### config.mk
export PLATFORM = asap7
export DESIGN_NAME = rv32_dma_master_flat
export DESIGN_NICKNAME = d
export VERILOG_FILES = /design/src/rtl/rv32_dma_pkg.sv /design/src/rtl/rv32_dma_master_if.sv /design/src/rtl/bus_watchdog.sv /design/src/rtl/rv32_dma_master.sv /design/src/flat_wrapper.sv
export SDC_FILE = /design/constraint.sdc
export NUM_CORES = 1
export LEC_CHECK = 0
export BUFFER_PORTS_ARGS = -buffer_cell BUFx2_ASAP7_75t_R
export CORE_AREA = 3 3 19.6 19.8
export CORNER = TC
export CTS_CLUSTER_SIZE = 30
export DETAILED_ROUTE_END_ITERATION = 6
export DIE_AREA = 0 0 22.6 22.8
export PLACE_DENSITY = 0.78
export SKIP_CTS_REPAIR_TIMING = 1
export SLEW_MARGIN = 20
export SYNTH_ARGS = -nofsm -noshare
export SYNTH_HDL_FRONTEND = slang
export SYNTH_SLANG_ARGS = --single-unit
### constraint.sdc
# times in ps, capacitances in fF
create_clock -name clk -period 290 [get_ports clk]
set_input_delay 14.5 -clock clk [delete_from_list [all_inputs] [get_ports clk]]
set_output_delay 14.5 -clock clk [all_outputs]
set_load 5 [all_outputs]
### src/rtl/rv32_dma_pkg.sv
// Shared types and constants for the rv32 DMA master: FSM encoding, mode and strobe values.
package rv32_dma_pkg;

  typedef enum logic [2:0] {
    StIdle,
    StRd,
    StGap,
    StWr,
    StDone
  } dma_state_e;

  localparam logic MODE_COPY = 1'b0;
  localparam logic MODE_FILL = 1'b1;

  localparam logic [3:0] WSTRB_READ = 4'b0000;
  localparam logic [3:0] WSTRB_WORD = 4'b1111;

  localparam logic [31:0] WORD_STEP = 32'd4;

  // The bus only ever carries whole words, so the low address bits are dropped at latch time.
  function automatic logic [31:0] word_align(input logic [31:0] addr);
    return {addr[31:2], 2'b00};
  endfunction

endpackage

### src/rtl/rv32_dma_master_if.sv
// picorv32 native memory bus as seen between the DMA initiator and the address decoder.
interface rv32_dma_master_if;

  logic        rv32_valid;
  logic        rv32_ready;
  logic [31:0] rv32_addr;
  logic [31:0] rv32_wdata;
  logic [3:0]  rv32_wstrb;
  logic [31:0] rv32_rdata;

  modport master (
    output rv32_valid,
    output rv32_addr,
    output rv32_wdata,
    output rv32_wstrb,
    input  rv32_ready,
    input  rv32_rdata
  );

  modport slave (
    input  rv32_valid,
    input  rv32_addr,
    input  rv32_wdata,
    input  rv32_wstrb,
    output rv32_ready,
    output rv32_rdata
  );

endinterface

### src/rtl/bus_watchdog.sv
// Counts stalled request cycles and flags expiry on the TIMEOUT_CYCLES-th one; 0 disables it.
module bus_watchdog #(
  parameter int unsigned TIMEOUT_CYCLES = 1024
) (
  input  logic clk,
  input  logic reset,
  input  logic clear,
  input  logic stall,
  output logic expired
);

  localparam int unsigned CntW = (TIMEOUT_CYCLES > 1) ? $clog2(TIMEOUT_CYCLES) : 1;
  localparam logic [CntW-1:0] CntLast = CntW'((TIMEOUT_CYCLES > 0) ? TIMEOUT_CYCLES - 1 : 0);
  localparam logic Enabled = (TIMEOUT_CYCLES != 0);

  logic [CntW-1:0] count_q, count_d;

  // Saturate at the last value so a disabled or long-stalled counter never wraps.
  always_comb begin
    count_d = count_q;
    if (clear) begin
      count_d = '0;
    end else if (stall && (count_q != CntLast)) begin
      count_d = count_q + CntW'(1);
    end
  end

  always_ff @(posedge clk) begin
    if (reset) begin
      count_q <= '0;
    end else begin
      count_q <= count_d;
    end
  end

  always_comb begin
    expired = Enabled && stall && !clear && (count_q == CntLast);
  end

endmodule

### src/rtl/rv32_dma_master.sv
// Block-copy / block-fill initiator on the picorv32 native bus; one word per request, one idle
// cycle between requests, optional watchdog abort on a responder that never answers.
module rv32_dma_master
  import rv32_dma_pkg::*;
#(
  parameter int unsigned LEN_WIDTH      = 16,
  parameter int unsigned TIMEOUT_CYCLES = 1024
) (
  input  logic                 clk,
  input  logic                 reset,
  input  logic                 start,
  input  logic                 cfg_mode,
  input  logic [31:0]          cfg_src,
  input  logic [31:0]          cfg_dst,
  input  logic [LEN_WIDTH-1:0] cfg_len,
  input  logic [31:0]          cfg_fill,
  output logic                 busy,
  output logic                 done,
  output logic                 error,
  rv32_dma_master_if.master    bus
);

  dma_state_e           state_q, state_d;
  logic                 mode_q, mode_d;
  logic [31:0]          src_q, src_d;
  logic [31:0]          dst_q, dst_d;
  logic [LEN_WIDTH-1:0] remain_q, remain_d;
  logic [31:0]          data_q, data_d;
  logic [31:0]          fill_q, fill_d;
  logic                 error_q, error_d;
  // Set once a COPY read has landed in data_q and its write is still owed.
  logic                 pending_q, pending_d;

  logic                 req_active;
  logic                 stall;
  logic                 expired;
  logic                 valid;
  logic [31:0]          addr;
  logic [31:0]          wdata;
  logic [3:0]           wstrb;

  assign stall = req_active && !bus.rv32_ready;

  bus_watchdog #(
    .TIMEOUT_CYCLES(TIMEOUT_CYCLES)
  ) u_bus_watchdog (
    .clk    (clk),
    .reset  (reset),
    .clear  (!req_active),
    .stall  (stall),
    .expired(expired)
  );

  always_comb begin
    state_d   = state_q;
    mode_d    = mode_q;
    src_d     = src_q;
    dst_d     = dst_q;
    remain_d  = remain_q;
    data_d    = data_q;
    fill_d    = fill_q;
    error_d   = error_q;
    pending_d = pending_q;

    unique case (state_q)
      StIdle: begin
        if (start) begin
          mode_d    = cfg_mode;
          src_d     = word_align(cfg_src);
          dst_d     = word_align(cfg_dst);
          remain_d  = cfg_len;
          fill_d    = cfg_fill;
          error_d   = 1'b0;
          pending_d = 1'b0;
          if (cfg_len == '0) begin
            state_d = StDone;
          end else if (cfg_mode == MODE_FILL) begin
            state_d = StWr;
          end else begin
            state_d = StRd;
          end
        end
      end

      StRd: begin
        if (bus.rv32_ready) begin
          data_d    = bus.rv32_rdata;
          pending_d = 1'b1;
          state_d   = StGap;
        end else if (expired) begin
          error_d = 1'b1;
          state_d = StDone;
        end
      end

      StWr: begin
        if (bus.rv32_ready) begin
          src_d     = src_q + WORD_STEP;
          dst_d     = dst_q + WORD_STEP;
          remain_d  = remain_q - LEN_WIDTH'(1);
          pending_d = 1'b0;
          state_d   = (remain_q == LEN_WIDTH'(1)) ? StDone : StGap;
        end else if (expired) begin
          error_d = 1'b1;
          state_d = StDone;
        end
      end

      StGap: begin
        state_d = ((mode_q == MODE_COPY) && !pending_q) ? StRd : StWr;
      end

      StDone: begin
        state_d = StIdle;
      end

      default: begin
        state_d = StIdle;
      end
    endcase
  end

  always_ff @(posedge clk) begin
    if (reset) begin
      state_q   <= StIdle;
      mode_q    <= MODE_COPY;
      src_q     <= '0;
      dst_q     <= '0;
      remain_q  <= '0;
      data_q    <= '0;
      fill_q    <= '0;
      error_q   <= 1'b0;
      pending_q <= 1'b0;
    end else begin
      state_q   <= state_d;
      mode_q    <= mode_d;
      src_q     <= src_d;
      dst_q     <= dst_d;
      remain_q  <= remain_d;
      data_q    <= data_d;
      fill_q    <= fill_d;
      error_q   <= error_d;
      pending_q <= pending_d;
    end
  end

  // Bus outputs decode purely from registered state, so they are stable for a whole request.
  always_comb begin
    req_active = (state_q == StRd) || (state_q == StWr);
    valid      = req_active;
    addr       = '0;
    wdata      = '0;
    wstrb      = WSTRB_READ;
    if (state_q == StRd) begin
      addr = src_q;
    end else if (state_q == StWr) begin
      addr  = dst_q;
      wstrb = WSTRB_WORD;
      wdata = (mode_q == MODE_FILL) ? fill_q : data_q;
    end
  end

  assign bus.rv32_valid = valid;
  assign bus.rv32_addr  = addr;
  assign bus.rv32_wdata = wdata;
  assign bus.rv32_wstrb = wstrb;

  assign busy  = (state_q != StIdle);
  assign done  = (state_q == StDone);
  assign error = error_q;

  a_hold_while_stalled: assert property (
    @(posedge clk) disable iff (reset)
    (valid && !bus.rv32_ready) |=> (!valid || ($stable(addr) && $stable(wdata) && $stable(wstrb)))
  );

  a_gap_after_complete: assert property (
    @(posedge clk) disable iff (reset)
    (valid && bus.rv32_ready) |=> !valid
  );

endmodule

### src/flat_wrapper.sv
// flat-port wrapper written by rule: the top's interface ports become plain ports
module rv32_dma_master_flat import rv32_dma_pkg::*;
#(
  parameter int unsigned LEN_WIDTH      = 16,
  parameter int unsigned TIMEOUT_CYCLES = 1024
)
  (clk, reset, start, cfg_mode, cfg_src, cfg_dst, cfg_len, cfg_fill, busy, done, error, bus_rv32_valid, bus_rv32_addr, bus_rv32_wdata, bus_rv32_wstrb, bus_rv32_ready, bus_rv32_rdata);
  rv32_dma_master_if bus_i ();
  input  logic clk;
  input  logic reset;
  input  logic start;
  input  logic cfg_mode;
  input  logic [31:0] cfg_src;
  input  logic [31:0] cfg_dst;
  input  logic [LEN_WIDTH-1:0] cfg_len;
  input  logic [31:0] cfg_fill;
  output logic busy;
  output logic done;
  output logic error;
  output wire logic [$bits(bus_i.rv32_valid)-1:0] bus_rv32_valid;
  output wire logic [$bits(bus_i.rv32_addr)-1:0] bus_rv32_addr;
  output wire logic [$bits(bus_i.rv32_wdata)-1:0] bus_rv32_wdata;
  output wire logic [$bits(bus_i.rv32_wstrb)-1:0] bus_rv32_wstrb;
  input wire logic [$bits(bus_i.rv32_ready)-1:0] bus_rv32_ready;
  input wire logic [$bits(bus_i.rv32_rdata)-1:0] bus_rv32_rdata;
  assign bus_rv32_valid = bus_i.rv32_valid;
  assign bus_rv32_addr = bus_i.rv32_addr;
  assign bus_rv32_wdata = bus_i.rv32_wdata;
  assign bus_rv32_wstrb = bus_i.rv32_wstrb;
  assign bus_i.rv32_ready = bus_rv32_ready;
  assign bus_i.rv32_rdata = bus_rv32_rdata;
  rv32_dma_master #(.LEN_WIDTH(LEN_WIDTH), .TIMEOUT_CYCLES(TIMEOUT_CYCLES)) u_core (.clk(clk), .reset(reset), .start(start), .cfg_mode(cfg_mode), .cfg_src(cfg_src), .cfg_dst(cfg_dst), .cfg_len(cfg_len), .cfg_fill(cfg_fill), .busy(busy), .done(done), .error(error), .bus(bus_i));
endmodule
# Word level (Yosys, flattened, before mapping)
# Index checks and enable logic that the tools add are counted.
# totals
ff_bits,160
inputBits,149
word_cells,81
# op_classes
n_reduce_logical,21
mux,32
addsub,4
n_eq_ne,12
bitwise,2
# op_table
operator,n
$mux 32,9
$pmux 32 s2,2
$add 32x3->32 const B,2
$mux 16,2
$pmux 16 s2,1
$mux 3,6
$eq 16x1->1 const B,1
$logic_not 16->1,1
$sub 16x1->16 const B,1
$pmux 3 s4,1
$add 10x1->10 const B,1
$eq 10x10->1 const B,1
$ne 10x10->1 const B,1
$mux 4,2
$ne 2x2->1 const B,4
$reduce_and 4->1,2
$eq 3x2->1 const B,2
$reduce_bool 3->1,2
$logic_and 1x1->1,5
$mux 1,5
$mux 2,2
$reduce_and 2->1,2
$reduce_bool 2->1,2
$reduce_or 2->1,2
10 further kinds,12

# Logic depth before layout (Yosys ltp)
# Gate-level depths: netlist of run 1.
# depth
ltp_word,8
mapped_depth,8

# Cells and area by module
# Synthesis of run 1 repeated with hierarchy kept, for this count alone.
# hier_totals
cells_unflattened,1158
hier_area_um2,139.006
# modules_own_cells
module,cells_per_inst,n_inst,area_each_um2
rv32_dma_master,1102,1,131.905
bus_watchdog,56,1,7.100

# Least setup slack after synthesis of run 1
# Ideal clock, no wire load.
# synth_path
kind,reg2reg
startpoint,register u_core.src_q[3]
endpoint,register u_core.src_q[30]
path_stages_with_launch,7
period_less_slack_ps,319.5
setup_ps,20.6
setup_slack_ps,-29.5
required_time_ps,269.4
arrival_time_ps,298.9
path_buffers,1
cell_sequence,DFFHQNx1 OR5x1 OR4x1 BUFx6f OR4x1 NAND3x1 AND4x1
# synth_via
elab_chain_cells,3
# synth_lines
item,line_no,rtl
"start, declared",rv32_dma_master.sv:25,"logic [31:0] src_q, src_d;"
"start signal, assigned",rv32_dma_master.sv:137,src_q <= src_d;
$add 32x3->32,rv32_dma_master.sv:98,src_d = src_q + WORD_STEP;
$mux 32,rv32_dma_master.sv:97,if (bus.rv32_ready) begin
$pmux 32 s2,rv32_dma_master.sv:65,unique case (state_q)
# No other way between the ends. The select of a mux whose other input is x is not followed.
# A chain may end at the register's enable or synchronous reset.

# Worst setup path in the final report of run 1
# layout_path
startpoint,register u_core.state_q[2]
endpoint,output port bus_rv32_wdata[26]
# layout_via
elab_chain_cells,3
word_cells_on_any_way,4
classes_between,2 x eq/ne; 2 x mux
# layout_lines
item,line_no,rtl
"start, declared",rv32_dma_master.sv:23,"dma_state_e state_q, state_d;"
"start signal, assigned",rv32_dma_master.sv:125,state_q <= StIdle;
"start signal, assigned",rv32_dma_master.sv:135,state_q <= state_d;
$eq 3x2->1,rv32_dma_master.sv:156,end else if (state_q == StWr) begin
$mux 32,rv32_dma_master.sv:156,
$mux 32 *,rv32_dma_master.sv:154,if (state_q == StRd) begin
"end, declared",flat_wrapper.sv:22,output wire logic [$bits(bus_i.rv32_wdata)-1:0] bus_rv32_wdata;
# Every way passes the cells marked *; elsewhere a longest branch is shown, timed or not.

==> results_dict.tcl, run 1 <==
set metrics [dict create \
    maxSlewViolCount 0 \
    ir_drop_v 0.00862 \
    clock_latency_ps 89 \
    place_congestion 0.559 \
    route.detailed.drc 0 \
    viasPerCell 7.76 \
    synth-seq-cells 156 \
    place.port_buffers 214 \
    arrival_ps 322 \
    cts.reportedPaths.clkPinSlew_ps 19 \
    avgSynthCellArea_sq_um 0.121 \
    drtIter0Drc 335 \
    yosys-top-cells-area "DFFHQNx1 33%, OA211x2 13%, NAND2x1 8.7%" \
    worstPathMaxFanout 8 \
    worst_slew_pin_slew_ps 148 \
    crit_chain "INVx2 > OR3x1 > INVx4 > BUFx6f > OA211x2 > BUFx6f" \
    maxSlewHeadroom 0.538 \
    fin_skew_ps 7.06 \
    totalWireLength_mm 5.03 \
    dr_total_vias 14526 \
    m4WireLength_um 797 \
    ios 221 \
    numCtsBuffers 17 \
    synth-xor-area-share 0.00812 \
    postRouteAntennaNets 0 \
    initial_core_util 0.508 \
    die-area_sq_um 515 \
    min_period_over_period 1.16 \
    post-route-worst-setup-slack_ps -46.2 \
    cpPeakStageDelay_ps 67 \
    synth_cells 1141 \
    final_nets 1887 \
    finalSetupViolCount 173 \
    whs_ps -8.96 \
    syn2layout_area_growth_pct 47.0 \
    drive_gt1_frac 0.599 \
    cap_violations 0 \
    synth.top_cell.area_share 0.329 \
    h-tree-depth 4 \
    criticalPathCategory "flop to primary output" \
    fmax_mhz 2970 \
    yosys.area_share.simple 0.264 \
    ys_warn_count 1 \
    gr-total-overflow 0 \
    die_x_um 22.6 \
    cts-root-buf "BUFx4" \
    drt-m2-wl_mm 1.54 \
    diodes 0 \
    drtPass1Iterations 4 \
    worstHoldPathType "input port to flop" \
    post_drt_wl_per_cell_um 2.69 \
    grt_usage 0.0894 \
    outcome "finished, violations left" \
    synth_comb_area_leader "compound AO/OA/AOI/OAI gates" \
    p_per_area_mw_per_mm2 10800 \
    grt_pass1_wl_mm 5.95 \
    yosys.area.top_type "DFFHQNx1" \
    worstPathRequired_ps 276 \
    die_h_um 22.8 \
    layout_min_cycle_time_ps 336 \
    synthAdderAreaFrac 0 \
    slowest_stage "DFFHQNx1" \
    violations "negative hold slack, negative setup slack" \
    cts_tree "done" \
    synth_cell_types 34 \
    seq_area_frac_synth 0.329 \
    most-common-layout-cells "468 x BUFx2, 154 x DFFHQNx1, 151 x OA211x2, 119 x NAND2x1, 118 x BUFx3" \
    cts.path.max_buffers 2 \
    endpoint_kind "primary output" \
    synth_area_sq_um 138 \
    synth_compound_area_frac 0.311 \
    hold_viol_final 30 \
    place_area_sq_um 161 \
    num_rows 61 \
    p_leak_nw 212 \
    final_area_sq_um 203 \
    cp_common_cell "BUFx6f" \
    wl_m3_mm 2.42 \
    cts.sinks 156 \
    dp_hpwl_mm 3.02 \
    coreArea_sq_um 272 \
    grt_max_degree 52 \
    start_kind "flop" \
    grt_pass1_vias 10695 \
    layout_commonest_cell "BUFx2" \
    rsz0062_at_grt "true" \
]
-- through the flow --
step / utilization / worst slack [ps] / instances / total power [mW] / TNS, ps
finish: 0.747 / -46.2 / 1873 / 2.19 / -3852
global route: 0.747 / -56.2 / 1873 / 2.23 / -4923
CTS: 0.616 / -84.2 / 1510 / 2.01 / -4428
detailed placement: 0.590 / -22.9 / 1478 / 1.40 / -338
global placement: 0.590 / -18.9 / 1478 / 1.39 / -248
floorplan: - / -26.6 / 1142 / 1.25 / -367
-- state kept, by name, summed over array words and instances (netlist names), 3 cells and up --
signal / flops
u_core.data_q: 32
u_core.dst_q: 30
u_core.fill_q: 32
u_core.remain_q: 16
u_core.src_q: 30
u_core.state_q: 3
u_core.u_bus_watchdog.count_q: 10
-- logic make-up (layout without fill, tap and decap cells) --
family	after synthesis	after routing
AOI/OAI and AO/OA	381	382
and+or+nand+nor	393	393
xor gates and xnor gates	7	7
other	1	2
DFF	156	156
buffers and inverters	203	811
-- layout make-up --
type                       count  area, sq um
multi-input combinational    782         82.3
fill                        1039         68.9
timing repair buffer         681         60.3
sequential                   156         45.5
inverter                      98         4.37
clock inverter                15         3.75
tap                          122         3.56
clock buffer                  17         3.37
tie                            2       0.0875
-- synthesized netlist by cell type --
cell type and number:
DFFHQNx1 156, OA211x2 151, NAND2x1 138, BUFx2 101, INVx1 98, OA21x2 73, AO21x1 60, OR3x1 50
OR2x2 45, OR4x1 36, AND3x1 26, AOI21x1 25, OAI21x1 25, AND2x2 23, NOR2x1 22, OR5x1 19
AND4x1 18, AO32x1 18, AND5x1 7, AOI211x1 7, AO22x1 6, AO221x1 5, AOI221x1 5, NOR3x1 5
XNOR2x2 5, OAI22x1 4, BUFx3 3, NAND3x1 3, XOR2x2 2, AND3x2 1, AO31x2 1, BUFx6f 1
OA31x2 1, TIELOx1 1
-- power breakdown --
group,internal (mW),switching [mW]
Sequential,0.735,0.0502
Combinational,0.401,0.368
Clock,0.292,0.345
-- worst max-delay path: cells and delay by family (launching register included) --
| family | cells | cell delay (ps) |
|---|---|---|
| buffers and inverters | 4 | 92 |
| and+or+nand+nor | 1 | 41 |
| DFF | 1 | 67 |
| AOI/OAI and AO/OA | 1 | 30 |
-- per-layer routing --
metal / vias to the layer above / global-route usage / part of all wire
M3: 1419 / 0.159 / 0.48
M4: 189 / 0.0463 / 0.16
M2: 7617 / 0.197 / 0.31
M1: 5301 / - / -
M7: - / 0 / 0
M5: 0 / 0.0373 / 0.056
M6: 0 / 0 / 0
-- final timing paths --
check                                        start                               end  slack [ps]  depth (start not counted)
setup / recovery                 u_core.state_q[2]                bus_rv32_wdata[26]         -46                          6
hold / removal                         cfg_dst[31]                  u_core.dst_q[31]          -9                          4
setup reg to reg                 u_core.state_q[1]                  u_core.src_q[23]         -43                          7
hold reg to reg   u_core.u_bus_watchdog.count_q[9]  u_core.u_bus_watchdog.count_q[9]          59                          1
Note: power is estimated with default switching activity, not from simulation.
==> inputs of run 2 (changes only) <==
--- a/config.mk
+++ b/config.mk
@@ -6,12 +6,13 @@
 export NUM_CORES = 1
 export LEC_CHECK = 0
 export BUFFER_PORTS_ARGS = -buffer_cell BUFx2_ASAP7_75t_R
-export CORE_AREA = 3 3 19.6 19.8
+export CORE_AREA = 3 3 19.5 19.7
 export CORNER = TC
+export CTS_BUF_LIST = BUFx2_ASAP7_75t_R
 export CTS_CLUSTER_SIZE = 30
 export DETAILED_ROUTE_END_ITERATION = 6
-export DIE_AREA = 0 0 22.6 22.8
-export PLACE_DENSITY = 0.78
+export DIE_AREA = 0 0 22.5 22.7
+export PLACE_DENSITY = 0.79
 export SKIP_CTS_REPAIR_TIMING = 1
 export SLEW_MARGIN = 20
 export SYNTH_ARGS = -nofsm -noshare
==> results_dict.tcl, run 2 (synthesis gave the netlist of run 1 again) <==
set metrics [dict create \
    min_period_over_period 1.20 \
    drtPass1Iterations 4 \
    place_ws_ps -12.8 \
    final_cells 1871 \
    final_nets 1887 \
    cts_tree "done" \
    grt_pass1_vias 10701 \
    criticalPathCategory "flop to primary output" \
    gr-total-overflow 0 \
    diodes 0 \
    cts.sinks 156 \
    postRouteAntennaNets 0 \
    worst_slew_pin_slew_ps 159 \
    worstPathRequired_ps 276 \
    syn2layout_area_growth_pct 46.8 \
    dp_hpwl_mm 2.96 \
    p_total_mw 2.00 \
    cts.path.max_buffers 2 \
    arrival_ps 335 \
    final_util 0.761 \
    drt-m2-wl_mm 1.50 \
    p_leak_nw 212 \
    maxSlewHeadroom 0.503 \
    place_congestion 0.558 \
    coreArea_sq_um 267 \
    grt_pass1_wl_mm 5.82 \
    grt_usage 0.0884 \
    endpoint_kind "primary output" \
    die_x_um 22.5 \
    drive_gt1_frac 0.603 \
    dpl.cell_count 1471 \
    ir_drop_v 0.00504 \
    initial_core_util 0.518 \
    num_rows 60 \
    die_h_um 22.7 \
    numCtsBuffers 17 \
    wl_m3_mm 2.44 \
    drtIter0Drc 372 \
    post-route-worst-setup-slack_ps -59.3 \
    layout_commonest_cell "BUFx2" \
    worstHoldPathType "input port to flop" \
    cts.reportedPaths.clkPinSlew_ps 63 \
    ios 221 \
    outcome "finished, violations left" \
    fmax_mhz 2860 \
    place.port_buffers 214 \
    dr_total_vias 14452 \
    layout_min_cycle_time_ps 349 \
    post_drt_wl_per_cell_um 2.69 \
    finalSetupViolCount 139 \
    hold_viol_final 117 \
    most-common-layout-cells "488 x BUFx2, 154 x DFFHQNx1, 151 x OA211x2, 120 x NAND2x1" \
    start_kind "flop" \
    die-area_sq_um 511 \
    maxSlewViolCount 0 \
    totalWireLength_mm 5.03 \
    p_per_area_mw_per_mm2 9830 \
    violations "negative hold slack, negative setup slack" \
    reg_top3 "u_core.data_q (32), u_core.fill_q (32)" \
    route.detailed.drc 0 \
    grt_max_degree 66 \
    viasPerCell 7.72 \
    rsz0062_at_grt "true" \
    worstPathMaxFanout 15 \
    cap_violations 0 \
    r2r_slack_ps -35 \
    h-tree-depth 4 \
    fin_skew_ps 11.4 \
    whs_ps -26.2 \
    cts-root-buf "BUFx2" \
    m4WireLength_um 781 \
    clock_latency_ps 96 \
]
## run 2: cell type report
| class | instances | area, sq um |
|---|---|---|
| clock inverters | 15 | 4.01 |
| inverters | 98 | 4.45 |
| tie cells | 2 | 0.0875 |
| flip-flops and latches | 156 | 45.5 |
| clock buffers | 17 | 1.24 |
| multi-input cells | 786 | 83.5 |
| fillers | 993 | 63.8 |
| repair buffers | 677 | 60.7 |
| well taps | 120 | 3.50 |
## run 2: path summary, 6_finish.rpt
check                                    from  depth (start not counted)                          endpoint
max                         u_core.state_q[2]                          7                bus_rv32_wdata[10]
min                         bus_rv32_rdata[7]                          4                  u_core.data_q[7]
max reg2reg                 u_core.state_q[2]                         11                  u_core.dst_q[29]
min reg2reg  u_core.u_bus_watchdog.count_q[9]                          1  u_core.u_bus_watchdog.count_q[9]
## run 2: routing by layer
| layer | up-vias | track usage |
|---|---|---|
| M2 | 7564 | 0.189 |
| M6 | 2 | 0 |
| M7 | - | 0 |
| M3 | 1382 | 0.161 |
| M5 | 4 | 0.0373 |
| M1 | 5305 | - |
| M4 | 195 | 0.0476 |
## run 2: critical path, cell delays in order, from the launching register on
cell and delay, ps:
DFFHQNx1 75, INVx2 15, OR3x1 38, INVx3 18, BUFx12f 21, BUFx12f 19
OA211x2 30, BUFx6f 20
## run 2: per-stage QoR
stage / area [sq um] / TNS [ps]
2_1_floorplan: 138 / -367
3_3_place_gp: 160 / -59.0
3_5_place_dp: 160 / -123
4_1_cts: 165 / -5993
5_1_grt: 203 / -5411
6_report: 203 / -4001
## run 2: power by group
group          internal (mW)  total, mW  switching, mW  leakage [nW]
sequential             0.730      0.781         0.0502          35.1
combinational          0.409      0.779          0.370           173
clock                  0.114      0.437          0.322          4.12
==> inputs of run 3 (changes only) <==
--- a/config.mk
+++ b/config.mk
@@ -6,13 +6,13 @@
 export NUM_CORES = 1
 export LEC_CHECK = 0
 export BUFFER_PORTS_ARGS = -buffer_cell BUFx2_ASAP7_75t_R
-export CORE_AREA = 3 3 19.5 19.7
+export CORE_AREA = 3 3 18.6 18.8
 export CORNER = TC
 export CTS_BUF_LIST = BUFx2_ASAP7_75t_R
 export CTS_CLUSTER_SIZE = 30
 export DETAILED_ROUTE_END_ITERATION = 6
-export DIE_AREA = 0 0 22.5 22.7
-export PLACE_DENSITY = 0.79
+export DIE_AREA = 0 0 21.6 21.8
+export PLACE_DENSITY = 0.84
 export SKIP_CTS_REPAIR_TIMING = 1
 export SLEW_MARGIN = 20
 export SYNTH_ARGS = -nofsm -noshare
==> constraint.sdc (replaced) <==
# times in ps, capacitances in fF
create_clock -name clk -period 370 [get_ports clk]
set_input_delay 18.5 -clock clk [delete_from_list [all_inputs] [get_ports clk]]
set_output_delay 18.5 -clock clk [all_outputs]
set_load 5 [all_outputs]
==> results_dict.tcl, run 3 (synthesis gave the netlist of run 1 again) <==
set metrics [dict create \
    outcome "finished, violations left" \
    violations "negative hold slack, negative setup slack" \
    p_per_area_mw_per_mm2 8060 \
    drt-m2-wl_mm 1.33 \
    most-common-layout-cells "523 x BUFx2, 154 x DFFHQNx1, 151 x OA211x2, 138 x NAND2x1, 95 x INVx1" \
    cts.sinks 156 \
    start_kind "flop" \
    initial_core_util 0.578 \
    slowest_stage "DFFHQNx2" \
    hold_viol_final 83 \
    postRouteAntennaNets 0 \
    switchingPower_uw 548 \
    worstPathMaxFanout 101 \
    p_int_uw 919 \
    numCtsBuffers 17 \
    reg_top3 "u_core.data_q (32), u_core.fill_q (32)" \
    cap_violations 0 \
    cts-root-buf "BUFx2" \
    criticalPathCategory "flop to flop" \
    fin_skew_ps 11.5 \
    worstPathRequired_ps 449 \
    ir_drop_v 0.00320 \
    drtIter0Drc 434 \
    post_drt_wl_per_cell_um 2.53 \
    place_congestion 0.560 \
    h-tree-depth 4 \
    route.detailed.drc 0 \
    finalSetupViolCount 6 \
    cts_tree "done" \
    clock_power_share 0.232 \
    wl_m3_mm 2.09 \
    layout_commonest_cell "BUFx2" \
    power.share.switching 0.373 \
    final_nets 1762 \
    die-area_sq_um 471 \
    reg2reg_depth 6 \
    die_x_um 21.6 \
    drtPass1Iterations 4 \
    final_util 0.760 \
    coreArea_sq_um 239 \
    clock_latency_ps 93 \
    dr_total_vias 13577 \
    sequentialPowerShare 0.426 \
    place.port_buffers 214 \
    drive_gt1_frac 0.552 \
    comb_power_share 0.342 \
    fmax_mhz 2580 \
    viasPerCell 7.80 \
    cts.path.max_buffers 2 \
    totalWireLength_mm 4.40 \
    ios 221 \
    dpl.cell_count 1399 \
    worst_slew_pin_slew_ps 220 \
    min_period_over_period 1.05 \
    crit_chain "OR3x2 > BUFx10 > OR5x1 > AO21x1 > AOI21x1 > BUFx2" \
    grt_usage 0.0920 \
    grt_pass1_vias 10341 \
    hold-path-cell-count 3 \
    maxSlewHeadroom 0.313 \
    endpoint_kind "flop" \
    cpPeakStageDelay_ps 89 \
    whs_ps -37.2 \
    post-route-worst-setup-slack_ps -17.4 \
    grt_pass1_wl_mm 5.62 \
    layout_min_cycle_time_ps 387 \
    grt_max_degree 102 \
    final_cells 1740 \
    p_leak_nw 166 \
    syn2layout_area_growth_pct 31.6 \
    cts.reportedPaths.clkPinSlew_ps 57 \
    arrival_ps 466 \
    dp_hpwl_mm 2.77 \
    diodes 0 \
    maxSlewViolCount 0 \
    die_h_um 21.8 \
    worstHoldPathType "input port to flop" \
    m4WireLength_um 733 \
    num_rows 57 \
    gr-total-overflow 0 \
]
==> run 3: cell types whose count changed in the layout (fill, tap and decap cells not counted), sizes merged <==
cell / before / now
AND2: 27 / 23
BUF: 694 / 573
CKINVDC: 9 / 11
INV: 104 / 103
OR3: 51 / 50
==> run 3: final cells by class <==
class	count	area, sq um
repair inverters	1	0.0583
clock inverters	15	4.23
fillers	1031	57.4
repair buffers	556	42.3
inverters	98	4.39
well taps	114	3.32
flip-flops and latches	156	45.5
clock buffers	17	1.24
multi-input cells	781	80.8
tie cells	2	0.0875
==> run 3: final timing paths <==
path                               startpoint                               end  slack [ps]
min reg2reg  u_core.u_bus_watchdog.count_q[9]  u_core.u_bus_watchdog.count_q[9]          57
max reg2reg                 u_core.state_q[1]                  u_core.dst_q[15]         -17
max                         u_core.state_q[1]                  u_core.dst_q[15]         -17
min                            bus_rv32_ready                  u_core.pending_q         -37
==> run 3: power by group through the flow <==
stage	clock network [mW]	registers [mW]	logic, mW
after detailed placement	0	0.647	0.408
final	0.340	0.625	0.502
after global placement	0	0.647	0.403
after CTS	0.336	0.625	0.409
after global routing	0.353	0.628	0.522
after floorplan	0	0.638	0.342
==> run 3: worst max-delay path, delay by kind of cell (launching register included) <==
family          cells  cell delay, ps
flops               1              89
compound gates      2              36
simple gates        2             121
buf+inv             2              61
==> run 3: through the flow <==
stage	worst slack, ps	power (mW)	instance area, sq um	setup TNS (ps)
detailed placement	29.0	1.06	153	0
finish	-17.4	1.47	182	-37.1
floorplan	50.5	0.980	138	0
global placement	33.6	1.05	153	0
CTS	-43.4	1.37	159	-1808
global route	-0.897	1.50	182	-4.03
==> run 3: metal layers <==
metal  vias to the layer above  share of wire  track usage
M6                           0              0            0
M4                         185           0.17       0.0463
M5                           0          0.057       0.0448
M1                        5050              -            -
M3                        1290           0.47        0.160
M7                           -              0            0
M2                        7052           0.30        0.204
